**config.mk**
```make
export PLATFORM = ihp-sg13g2
export DESIGN_NAME = car_parking_ctrl
export DESIGN_NICKNAME = d
export VERILOG_FILES = /design/src/rtl/car_parking_pkg.sv /design/src/rtl/car_parking_display.sv /design/src/rtl/car_parking_ctrl.sv
export SDC_FILE = /design/constraint.sdc
export NUM_CORES = 1
export LEC_CHECK = 0
export BUFFER_PORTS_ARGS = -buffer_cell sg13g2_buf_4
export CORE_ASPECT_RATIO = 0.9
export CORE_MARGIN = 20
export CORE_UTILIZATION = 39
export CTS_CLUSTER_SIZE = 8
export DETAILED_ROUTE_END_ITERATION = 8
export PLACE_DENSITY_LB_ADDON = 0.25
export REMOVE_ABC_BUFFERS = 1
export SKIP_LAST_GASP = 1
export SYNTH_ARGS = -nofsm -noshare
export SYNTH_HDL_FRONTEND = slang
export SYNTH_HIERARCHICAL = 1
export SYNTH_SLANG_ARGS = --single-unit
export TNS_END_PERCENT = 30
```
**constraint.sdc**
```tcl
create_clock -name clk -period 2.2 [get_ports clk]
set_clock_uncertainty 0.05 [all_clocks]
set_input_delay 0.33 -clock clk [delete_from_list [all_inputs] [get_ports clk]]
set_output_delay 0.33 -clock clk [all_outputs]
set_load 0.02 [all_outputs]
```
**src/rtl/car_parking_pkg.sv**
```systemverilog
// Shared types and 7-segment glyphs for the car park entrance controller.
// Glyphs are active-low, bit order {g,f,e,d,c,b,a}.
package car_parking_pkg;

  typedef enum logic [2:0] {
    StIdle         = 3'd0,
    StWaitPassword = 3'd1,
    StWrongPass    = 3'd2,
    StRightPass    = 3'd3,
    StStop         = 3'd4
  } state_e;

  localparam logic [6:0] SEG_BLANK = 7'b1111111;
  localparam logic [6:0] SEG_E     = 7'b0000110;
  localparam logic [6:0] SEG_N     = 7'b0101011;
  localparam logic [6:0] SEG_G     = 7'b0000010;
  localparam logic [6:0] SEG_O     = 7'b1000000;
  localparam logic [6:0] SEG_S     = 7'b0010010;
  localparam logic [6:0] SEG_P     = 7'b0001100;
  localparam logic [6:0] SEG_F     = 7'b0001110;
  localparam logic [6:0] SEG_U     = 7'b1000001;

endpackage

```
**src/rtl/car_parking_display.sv**
```systemverilog
// Combinational state -> two-digit 7-segment decoder; the parent registers the result.
module car_parking_display
  import car_parking_pkg::*;
(
  input  state_e     state,
  input  logic       full,
  output logic [6:0] hex_1,
  output logic [6:0] hex_2
);

  always_comb begin
    hex_1 = SEG_BLANK;
    hex_2 = SEG_BLANK;
    case (state)
      StIdle: begin
        if (full) begin
          hex_1 = SEG_F;
          hex_2 = SEG_U;
        end
      end
      StWaitPassword: begin
        hex_1 = SEG_E;
        hex_2 = SEG_N;
      end
      StWrongPass: begin
        hex_1 = SEG_E;
        hex_2 = SEG_E;
      end
      StRightPass: begin
        hex_1 = SEG_G;
        hex_2 = SEG_O;
      end
      StStop: begin
        hex_1 = SEG_S;
        hex_2 = SEG_P;
      end
      default: ;
    endcase
  end

endmodule

```
**src/rtl/car_parking_ctrl.sv**
```systemverilog
// Car park entrance gate controller: password check, gate LEDs and "En/EE/GO/SP" display.
// Optional OCCUPANCY_COUNT_EN adds a saturating car counter with count/full ports.
module car_parking_ctrl
  import car_parking_pkg::*;
#(
  parameter logic [1:0]  PASSWORD    = 2'b01,
  parameter int unsigned WAIT_CYCLES = 3,
  parameter int unsigned CAPACITY    = 8
) (
  input  logic       clk,
  input  logic       reset,
  input  logic       sen_entry,
  input  logic       sen_exit,
  input  logic [1:0] password,
  output logic       green_led,
  output logic       red_led,
  output logic [6:0] hex_1,
  output logic [6:0] hex_2
`ifdef OCCUPANCY_COUNT_EN
  ,
  output logic [$clog2(CAPACITY+1)-1:0] count,
  output logic                          full
`endif
);

  if (WAIT_CYCLES < 1 || CAPACITY < 1) begin : g_bad_param
    $error("car_parking_ctrl: WAIT_CYCLES and CAPACITY must be at least 1");
  end

  localparam int unsigned WaitW = (WAIT_CYCLES > 1) ? $clog2(WAIT_CYCLES) : 1;

  state_e             state_q, state_d;
  state_e             prev_q;
  logic [WaitW-1:0]   wait_q, wait_d;
  logic               wait_last;
  logic               pw_ok;
  logic               full_w;
  logic               green_q, green_d;
  logic               red_q, red_d;
  logic [6:0]         hex_1_q, hex_2_q;
  logic [6:0]         hex_1_d, hex_2_d;

  assign pw_ok     = (password == PASSWORD);
  assign wait_last = (wait_q == WaitW'(WAIT_CYCLES - 1));

`ifdef OCCUPANCY_COUNT_EN
  localparam int unsigned CntW = $clog2(CAPACITY + 1);

  logic [CntW-1:0] count_q;

  assign full_w = (count_q == CntW'(CAPACITY));

  // A car is counted in when it leaves the gate area (RIGHT_PASS -> IDLE).
  always_ff @(posedge clk) begin
    if (!reset) begin
      count_q <= '0;
    end else if (state_q == StRightPass && state_d == StIdle && !full_w) begin
      count_q <= count_q + 1'b1;
    end
  end

  assign count = count_q;
  assign full  = full_w;
`else
  assign full_w = 1'b0;
`endif

  always_comb begin
    state_d = state_q;
    wait_d  = '0;
    case (state_q)
      StIdle: begin
        if (sen_entry && !full_w) state_d = StWaitPassword;
      end
      StWaitPassword: begin
        if (wait_last) begin
          state_d = pw_ok ? StRightPass : StWrongPass;
        end else begin
          wait_d = wait_q + 1'b1;
        end
      end
      StWrongPass: begin
        if (pw_ok) state_d = StRightPass;
      end
      StRightPass: begin
        // Both sensors together means a second car is tailgating.
        if (sen_entry && sen_exit) begin
          state_d = StStop;
        end else if (sen_exit) begin
          state_d = StIdle;
        end
      end
      StStop: begin
        if (pw_ok) state_d = StRightPass;
      end
      default: state_d = StIdle;
    endcase
  end

  // Blinking LEDs start lit on the first output cycle of a state, then alternate.
  always_comb begin
    green_d = 1'b0;
    red_d   = 1'b0;
    case (state_q)
      StIdle:                  red_d   = full_w;
      StWaitPassword:          red_d   = 1'b1;
      StWrongPass, StStop:     red_d   = (prev_q == state_q) ? ~red_q : 1'b1;
      StRightPass:             green_d = (prev_q == state_q) ? ~green_q : 1'b1;
      default: ;
    endcase
  end

  car_parking_display u_display (
    .state (state_q),
    .full  (full_w),
    .hex_1 (hex_1_d),
    .hex_2 (hex_2_d)
  );

  always_ff @(posedge clk) begin
    if (!reset) begin
      state_q <= StIdle;
      prev_q  <= StIdle;
      wait_q  <= '0;
      green_q <= 1'b0;
      red_q   <= 1'b0;
      hex_1_q <= SEG_BLANK;
      hex_2_q <= SEG_BLANK;
    end else begin
      state_q <= state_d;
      prev_q  <= state_q;
      wait_q  <= wait_d;
      green_q <= green_d;
      red_q   <= red_d;
      hex_1_q <= hex_1_d;
      hex_2_q <= hex_2_d;
    end
  end

  assign green_led = green_q;
  assign red_led   = red_q;
  assign hex_1     = hex_1_q;
  assign hex_2     = hex_2_q;

endmodule

```
==> metrics, run 1 <==
TAP cells=0; Final Max Tran Viols=0; Max VDD drop=0.00229 V; CP Max Fanout=8; DRT iter0 DRCs=a little over 90; mux share of post-synthesis cell area=less than 1%; dpl ws=1.16 ns; CTS max path bufs=2; Max-Cap Viols=0; DR vias=778; actual slew at the worst max-slew pin=roughly 0.19 ns; root buffer cell=buf_4; final total power=between 0.8 and 0.9 mW; IO Count=22; nets@finish=between 150 and 200; via/cell ratio=4.89; total grt overflow=0; Placer Congestion=roughly 0.50; Metal3 WL post-DR=around 1200 µm; setup bufs post-CTS=0; Final Hold Vio Count=0; initial core utilization=41.6%; Post-CTS Hold Buffers=0; status=finished, final reports clean; Inserted Diodes=0; most common cell after layout, fill and taps aside=buf_4; wl on Metal2=between 1500 and 2000 µm; area grow syn2layout=26.1%; WS Path Type=register to register; drt total wl=3050 µm; Worst Path Arrival=between 1 and 1.5 ns; Combinational Power Share=roughly 8.3%; Leak=157 nW; top area cells in the synthesized netlist=dfrbpq_1, nand2b_1, nor2b_1; Seq pwr share=71.3%; fillers=approximately 280; post-synth top area cell=dfrbpq_1; H-tree levels=2; Worst slew margin=between 90% and 100%; Row Count=17; Net Sw Power=between 0.1 and 0.15 mW; Antenna Nets Post-Route=0; post-synthesis xor/xnor area fraction=approximately 2.2%; CTS sink cnt=24; Post-CTS Resized=0; fmax=0.960 GHz; 1st-pass router iterations=4; Syn Area/Cell=18.6 µm²; DRC Markers=0; Fin Setup TNS=0 ns; worst hold-check path type=register to register; clk slew on worst S/H paths=0.04 ns; I/O Buffers=21; Compound-Gate Fraction of Synth Area=slightly above 6%; antenna violations before repair=0; Netlist cell types=28; share of the cycle needed by the critical path after routing=47.4%; max-fanout violation count=0; Skew-Pair Late Insertion Delay=approximately 0.19 ns; layout cell share with drive strength beyond 1=20.8%; Setup Viol. Count Final=0; Switching Fraction=approximately 15%; Die Span X=116 µm; first-pass GRT wire length=about 5000 µm; core area=slightly below 0.005 mm²; CP Capture Type=register; post-DR wirelength/cell=roughly 19 µm; die area=0.0125 mm²; RSZ-0062 raised after global routing=false; cell area after synthesis=0.00201 mm²; total track usage=3.66%; post-layout minimum cycle time=around 1.0 ns; post-synthesis sequential area ratio=58.4%; Simple-Gate Fraction of Synth Area=25.5%; #FFs+latches synth=24; largest net degree at the start of global routing=9; Req. time, crit path=2.22 ns; DP Wirelength=roughly 2500 µm; largest family of logic cells by synthesized area=simple AND/OR/NAND/NOR gates; CP startpoint kind=register; PD cells=328 mW/mm²; vias in the first global route=784; Primary FF master, synth=dfrbpq_1; internal power=approximately 0.7 mW; TritonCTS Buffers=5; Cells after Synth=approximately 110; Clock Power Share=20.5%; DR WL Metal4=46 µm; Final WS setup=1.16 ns; CTS tree=built; Die Span Y=around 110 µm; Hold Worst Slack=roughly 0.23 ns; commonest non-fill, non-tap cells in the layout=buf_4, tiehi, dfrbpq_1, nand2b_1; Yosys top cell area share=between 50 and 60%; synthesis warning total=4
[kinds of logic (layout without fill, tap and decap cells)]
logic type                Yosys count  count (layout)
AOI/OAI and AO/OA                  13              13
xor gates and xnor gates            3               3
buffers and inverters              12              37
DFF                                24              24
muxes                               1               1
other                               3              29
and+or+nand+nor                    52              52
[registers in the layout, summed over array words and instances, names as in the netlist]
signal     flops
red_led        1
green_led      1
wait_q         2
prev_q         3
state_q        3
hex_1          7
hex_2          7
[worst paths after layout]
check / cells past startpoint / endpoint / slack [ns] / start
max: 4 / hex_1[0] / 1.16 / state_q[1]
max reg2reg: 4 / hex_1[0] / 1.16 / state_q[1]
min: 1 / wait_q[0] / 0.23 / wait_q[0]
min reg2reg: 1 / wait_q[0] / 0.23 / wait_q[0]
[area by class of cell]
type	count	area [µm²]	area share (%)
clock buffer	5	72.6	2.86
inverter	5	29.0	1.14
multi-input combinational	69	700	27.6
sequential	24	1180	46.4
tie	29	210	8.30
timing repair buffer	27	348	13.7
[through the flow]
step	cells	area, µm²	util, %
floorplan	127	2120	-
global placement	154	2460	50.9
detailed placement	154	2460	50.9
CTS	159	2540	52.4
global route	159	2540	52.4
finish	159	2540	52.4
[metal layers]
layer	global-route usage, %	share of wire, %
Metal2	9.97	58
Metal5	0	0
Metal4	0	1.5
Metal3	5.29	40
[Yosys cell counts, types with 2 or more instances]
cell type	n
a21oi_1	4
a22oi_1	4
and2_1	3
buf_1	4
buf_8	2
dfrbpq_1	24
inv_1	4
nand2_1	3
nand2b_1	17
nand3_1	4
nand3b_1	4
nor2_1	4
nor2b_1	6
nor2b_2	2
nor4_1	2
o21ai_1	5
or2_1	2
tiehi	2
xnor2_1	3
[power groups by stage]
stage / clock network [mW] / registers [mW] / logic, mW
6_report: 0.170 / 0.592 / 0.0686
5_1_grt: 0.190 / 0.593 / 0.0759
4_1_cts: 0.177 / 0.592 / 0.0688
3_5_place_dp: 0 / 0.599 / 0.0686
3_3_place_gp: 0 / 0.598 / 0.0678
2_1_floorplan: 0 / 0.607 / 0.0281
[critical path: stages (launching register included)]
cell      delay, ns
dfrbpq_1       0.25
buf_1          0.17
or2_1          0.16
o21ai_1        0.19
nand2b_1       0.11
(Power assumes the default switching activity.)
==> run 2, diff against run 1 <==
Clock period 2.2 ns to 0.8 ns, I/O delays scaled along.
==> run 2 against run 1 <==
Net effect: the flow now finishes with violations (setup timing); worst setup slack got worse by 1.2 ns; hold slack worse by 0.16 ns; fmax rose by 24%; combinational power grew to 3.1 times the previous value; final cell count up 8.2%; core utilization is 3.4 points higher; sequential share of layout area fell by 2.6 points; first-iteration DRC count decreased by 32%; critical path depth rose by 1; routed wire length is 1.1% lower; total power grew to 2.8 times the previous value; die area is the same.
==> metrics, run 2 (synthesis results as in run 1) <==
Die Span Y=108 µm (unchanged); CTS tree=built; WS Path Type=register to register; initial core utilization=41.6% (unchanged); fillers=261 (-7.8%); post-layout minimum cycle time=0.838 ns (-0.204 ns); DP Wirelength=2440 µm (-1.4%); first-pass GRT wire length=4950 µm (-0.14%); Fin Setup TNS=-0.0449 ns (-0.0449 ns); Post-CTS Hold Buffers=0 (unchanged); antenna violations before repair=0 (unchanged); Max-Cap Viols=0 (unchanged); Final Hold Vio Count=0 (unchanged); nets@finish=180 (+7.8%); IO Count=22 (unchanged); status=complete, but fails checks; max-fanout violation count=0 (unchanged); Worst path max stage delay=0.24 ns (about the same); DRC Markers=0 (unchanged); Setup Viol. Count Final=2 (+2); vias in the first global route=832 (+6.1%); Die Span X=116 µm (unchanged); share of the cycle needed by the critical path after routing=105% (+57 points); CP startpoint kind=register; Worst Path Arrival=0.86 ns (-0.20 ns); Antenna Nets Post-Route=0 (unchanged); largest net degree at the start of global routing=9 (unchanged); total track usage=3.54% (-0.12 points); Leak=151 nW (-3.7%); Placer Congestion=0.509 (+2.6%); TritonCTS Buffers=5 (unchanged); DRT iter0 DRCs=63 (-32%); core area=0.00484 mm² (unchanged); DR vias=819 (+5.3%); area grow syn2layout=34.2%; Final Cell Area=0.00270 mm² (+6.4%); Inserted Diodes=0 (unchanged); drt total wl=3020 µm (-1.1%); root buffer cell=buf_4; TAP cells=0 (unchanged); Final WS setup=-0.0377 ns (-1.20 ns); layout cell share with drive strength beyond 1=26.7% (+6.0 points); Worst slew margin=93.6% (+1.1 points); actual slew at the worst max-slew pin=0.160 ns (-0.0275 ns); Skew-Pair Late Insertion Delay=0.18 ns (about the same); most common cell after layout, fill and taps aside=buf_4; commonest non-fill, non-tap cells in the layout=buf_4, tiehi, dfrbpq_1, nand2b_1, buf_1; H-tree levels=2 (unchanged); CP Capture Type=register; clk slew on worst S/H paths=0.04 ns (about the same); total grt overflow=0 (unchanged); die area=0.0125 mm² (unchanged); Hold Worst Slack=0.0608 ns (-0.164 ns); Row Count=17 (unchanged); I/O Buffers=21 (unchanged); DP Area=0.00256 mm² (+3.8%); CTS max path bufs=2 (unchanged); via/cell ratio=4.76 (-2.7%); CTS sink cnt=24 (unchanged); Max VDD drop=0.00475 V (+110%); RSZ-0062 raised after global routing=true; worst hold-check path type=primary input to register; Final Max Tran Viols=0 (unchanged); slowest stage cell on the critical path=dfrbpq_2; failing checks=setup timing; PD cells=850 mW/mm² (+160%); fin util=55.8% (+3.4 points); dpl ws=-0.0526 ns (-1.21 ns); post-DR wirelength/cell=17.5 µm (-8.5%); 1st-pass router iterations=2 (-2); CP cell instances=buf_8 > nand3_1 > nor3_2 > a21oi_1 > nor2b_2; CP Max Fanout=8 (unchanged); Req. time, crit path=0.82 ns (-1.40 ns); fmax=1.19 GHz (+24%)
[run 2: changes by cell type in the layout (fill, tap and decap cells not counted), sizes merged]
cell  change
buf      +13
[run 2: path summary, 6_finish.rpt]
kind              start    endpoint  slack, ns  cells after the start
max reg2reg  state_q[1]  state_q[2]      -0.04                      5
min reg2reg   wait_q[1]   wait_q[0]       0.24                      1
max          state_q[1]  state_q[2]      -0.04                      5
min               reset    hex_1[3]       0.06                      2
[run 2: layer usage]
layer	track usage, %	up-vias	wire [µm]
Metal1	-	476	-
Metal2	8.92	336	1730
Metal3	5.65	7	1270
Metal4	0	0	15
Metal5	0	-	0
[run 2: critical path: cells and delay by family, from the launching register on]
| kind | cells | cell delay (ns) |
|---|---|---|
| compound gates | 1 | 0.07 |
| buf+inv | 1 | 0.10 |
| flops | 1 | 0.24 |
| simple gates | 3 | 0.27 |
[run 2: cell type report]
| class | count | area (µm²) | area share, % |
|---|---|---|---|
| Sequential cell | 24 | 1180 | 43.7 |
| Multi-Input combinational cell | 69 | 726 | 26.9 |
| Timing Repair Buffer | 40 | 481 | 17.8 |
| Tie cell | 29 | 210 | 7.80 |
| Clock buffer | 5 | 72.6 | 2.69 |
| Inverter | 5 | 29.0 | 1.08 |
[run 2: per-stage QoR]
stage / instances / power (mW)
floorplan: 127 / 1.75
global placement: 164 / 1.84
detailed placement: 164 / 1.85
CTS: 170 / 2.31
global route: 172 / 2.38
finish: 172 / 2.30
[run 2: power breakdown]
part,switching [mW],internal [mW]
registers,0.0130,1.62
clock network,0.226,0.230
logic,0.100,0.110
[run 2: repair_timing]
action / in CTS / in global routing
pin swaps: 3 / 2
endpoints found under the hold margin: 0 / 0
gates resized for setup: 7 / 4
setup buffers: 1 / 2
setup endpoints to repair: 10 / 17
==> run 3, diff against run 2 <==
Settings changed: SKIP_CTS_REPAIR_TIMING set to 1, SLEW_MARGIN set to 20.
==> run 3 against run 2 <==
Net effect: the flow still finishes with violations (setup timing); hold slack hardly changed; total power is 0.10% lower; count of clock-buffer cells in the layout unchanged; highest routed layer unchanged.
==> metrics, run 3 (synthesis results as in run 1) <==
WS Path Type=register to register; DP Area=0.00256 mm² (unchanged); vias in the first global route=830 (-0.24%); CTS max path bufs=2 (unchanged); 1st-pass router iterations=2 (unchanged); first-pass GRT wire length=4960 µm (+0.14%); failing checks=setup timing; core area=0.00484 mm² (unchanged); area grow syn2layout=33.7%; I/O Buffers=21 (unchanged); Final WS setup=-0.0370 ns (+0.000663 ns); CP startpoint kind=register; CTS tree=built; IO Count=22 (unchanged); CTS sink cnt=24 (unchanged); Die Span X=116 µm (unchanged); Hold Crit Start=reset; most common cell after layout, fill and taps aside=buf_4; Skew-Pair Late Insertion Delay=0.18 ns (about the same); final total power=2.29 mW (-0.10%); DP Wirelength=2440 µm (unchanged); hold depth=2 (unchanged); Final Max Tran Viols=0 (unchanged); DRC Markers=0 (unchanged); Crit. Startpoint=state_q[1]; layout cell share with drive strength beyond 1=26.9% (+0.16 points); Setup Viol. Count Final=6 (+4); status=complete, but fails checks; RSZ-0062 raised after global routing=true; largest net degree at the start of global routing=9 (unchanged); TAP cells=0 (unchanged); worst r2r src=state_q[1]; dpl ws=-0.0526 ns (unchanged); DR vias=806 (-1.6%); Row Count=17 (unchanged); total grt overflow=0 (unchanged); TritonCTS Buffers=5 (unchanged); post-DR wirelength/cell=17.5 µm (about the same); Die Span Y=108 µm (unchanged); antenna violations before repair=0 (unchanged); PD cells=852 mW/mm² (+0.23%); post-layout minimum cycle time=0.837 ns (-0.000663 ns); max-fanout violation count=0 (unchanged); Placer Congestion=0.509 (unchanged); drt total wl=3000 µm (-0.60%); fmax=1.19 GHz (about the same); Inserted Diodes=0 (unchanged); commonest non-fill, non-tap cells in the layout=buf_4, tiehi, dfrbpq_1, nand2b_1, buf_1; share of the cycle needed by the critical path after routing=105% (about the same); root buffer cell=buf_4; die area=0.0125 mm² (unchanged); CP Capture Type=register; Antenna Nets Post-Route=0 (unchanged); Max VDD drop=0.00477 V (+0.47%); clk slew on worst S/H paths=0.04 ns (about the same); via/cell ratio=4.71 (-1.0%); Worst Path Arrival=0.86 ns (about the same); actual slew at the worst max-slew pin=0.164 ns (+0.00339 ns); Final Hold Vio Count=0 (unchanged); Worst slew margin=93.5% (-0.13 points); CP Max Fanout=8 (unchanged); Max-Cap Viols=0 (unchanged); H-tree levels=2 (unchanged); Final Cell Area=0.00269 mm² (-0.34%); worst r2r path cells=5 (unchanged); total track usage=3.55% (+0.0080 points); nets@finish=179 (-0.56%); Leak=152 nW (+0.73%); DRT iter0 DRCs=56 (-11%); worst hold-check path type=primary input to register; initial core utilization=41.6% (unchanged); Req. time, crit path=0.82 ns (about the same)
-- run 3: changes by cell type in the layout (fill, tap and decap cells not counted) --
cell	previous run	this run
buf_2	3	4
buf_1	14	12
nand2_2	1	0
nand2_1	2	3
-- run 3: power by group --
part,internal (mW),switching (mW)
registers,1.62,0.0129
logic,0.109,0.0993
clock network,0.230,0.226
total,1.96,0.338
-- run 3: worst paths after layout --
path	to	slack [ns]
setup / recovery	state_q[2]	-0.04
hold / removal	hex_1[3]	0.06
setup reg to reg	state_q[2]	-0.04
hold reg to reg	wait_q[0]	0.24
-- run 3: area by class of cell --
| cell class | instances | area, µm² |
|---|---|---|
| multi-input combinational | 69 | 722 |
| clock buffer | 5 | 72.6 |
| tie | 29 | 210 |
| inverter | 5 | 29.0 |
| timing repair buffer | 39 | 475 |
| fill | 259 | 2150 |
| sequential | 24 | 1180 |
-- run 3: metrics by stage --
| step | cells | utilization (%) | TNS, ns | hold WS [ns] |
|---|---|---|---|---|
| 4_1_cts | 169 | 54.3 | -0.358 | 0.0575 |
| 3_3_place_gp | 164 | 52.8 | -0.0389 | 0.212 |
| 6_report | 171 | 55.6 | -0.101 | 0.0610 |
| 5_1_grt | 171 | 55.6 | -0.611 | 0.0630 |
| 3_5_place_dp | 164 | 52.8 | -0.210 | 0.221 |
| 2_1_floorplan | 127 | - | -0.485 | 0.143 |
-- run 3: metal layers --
metal / vias up / track usage, % / wire (µm)
Metal3: 11 / 5.62 / 1240
Metal4: 0 / 0 / 28
Metal2: 323 / 9.00 / 1730
Metal5: - / 0 / 0
Metal1: 472 / - / -
-- run 3: critical path, stage by stage, from the launching register on --
cell and delay [ns]:
dfrbpq_2 0.23, buf_8 0.10, nand3_1 0.12, nor3_2 0.10, a21oi_1 0.07, nor2b_2 0.05
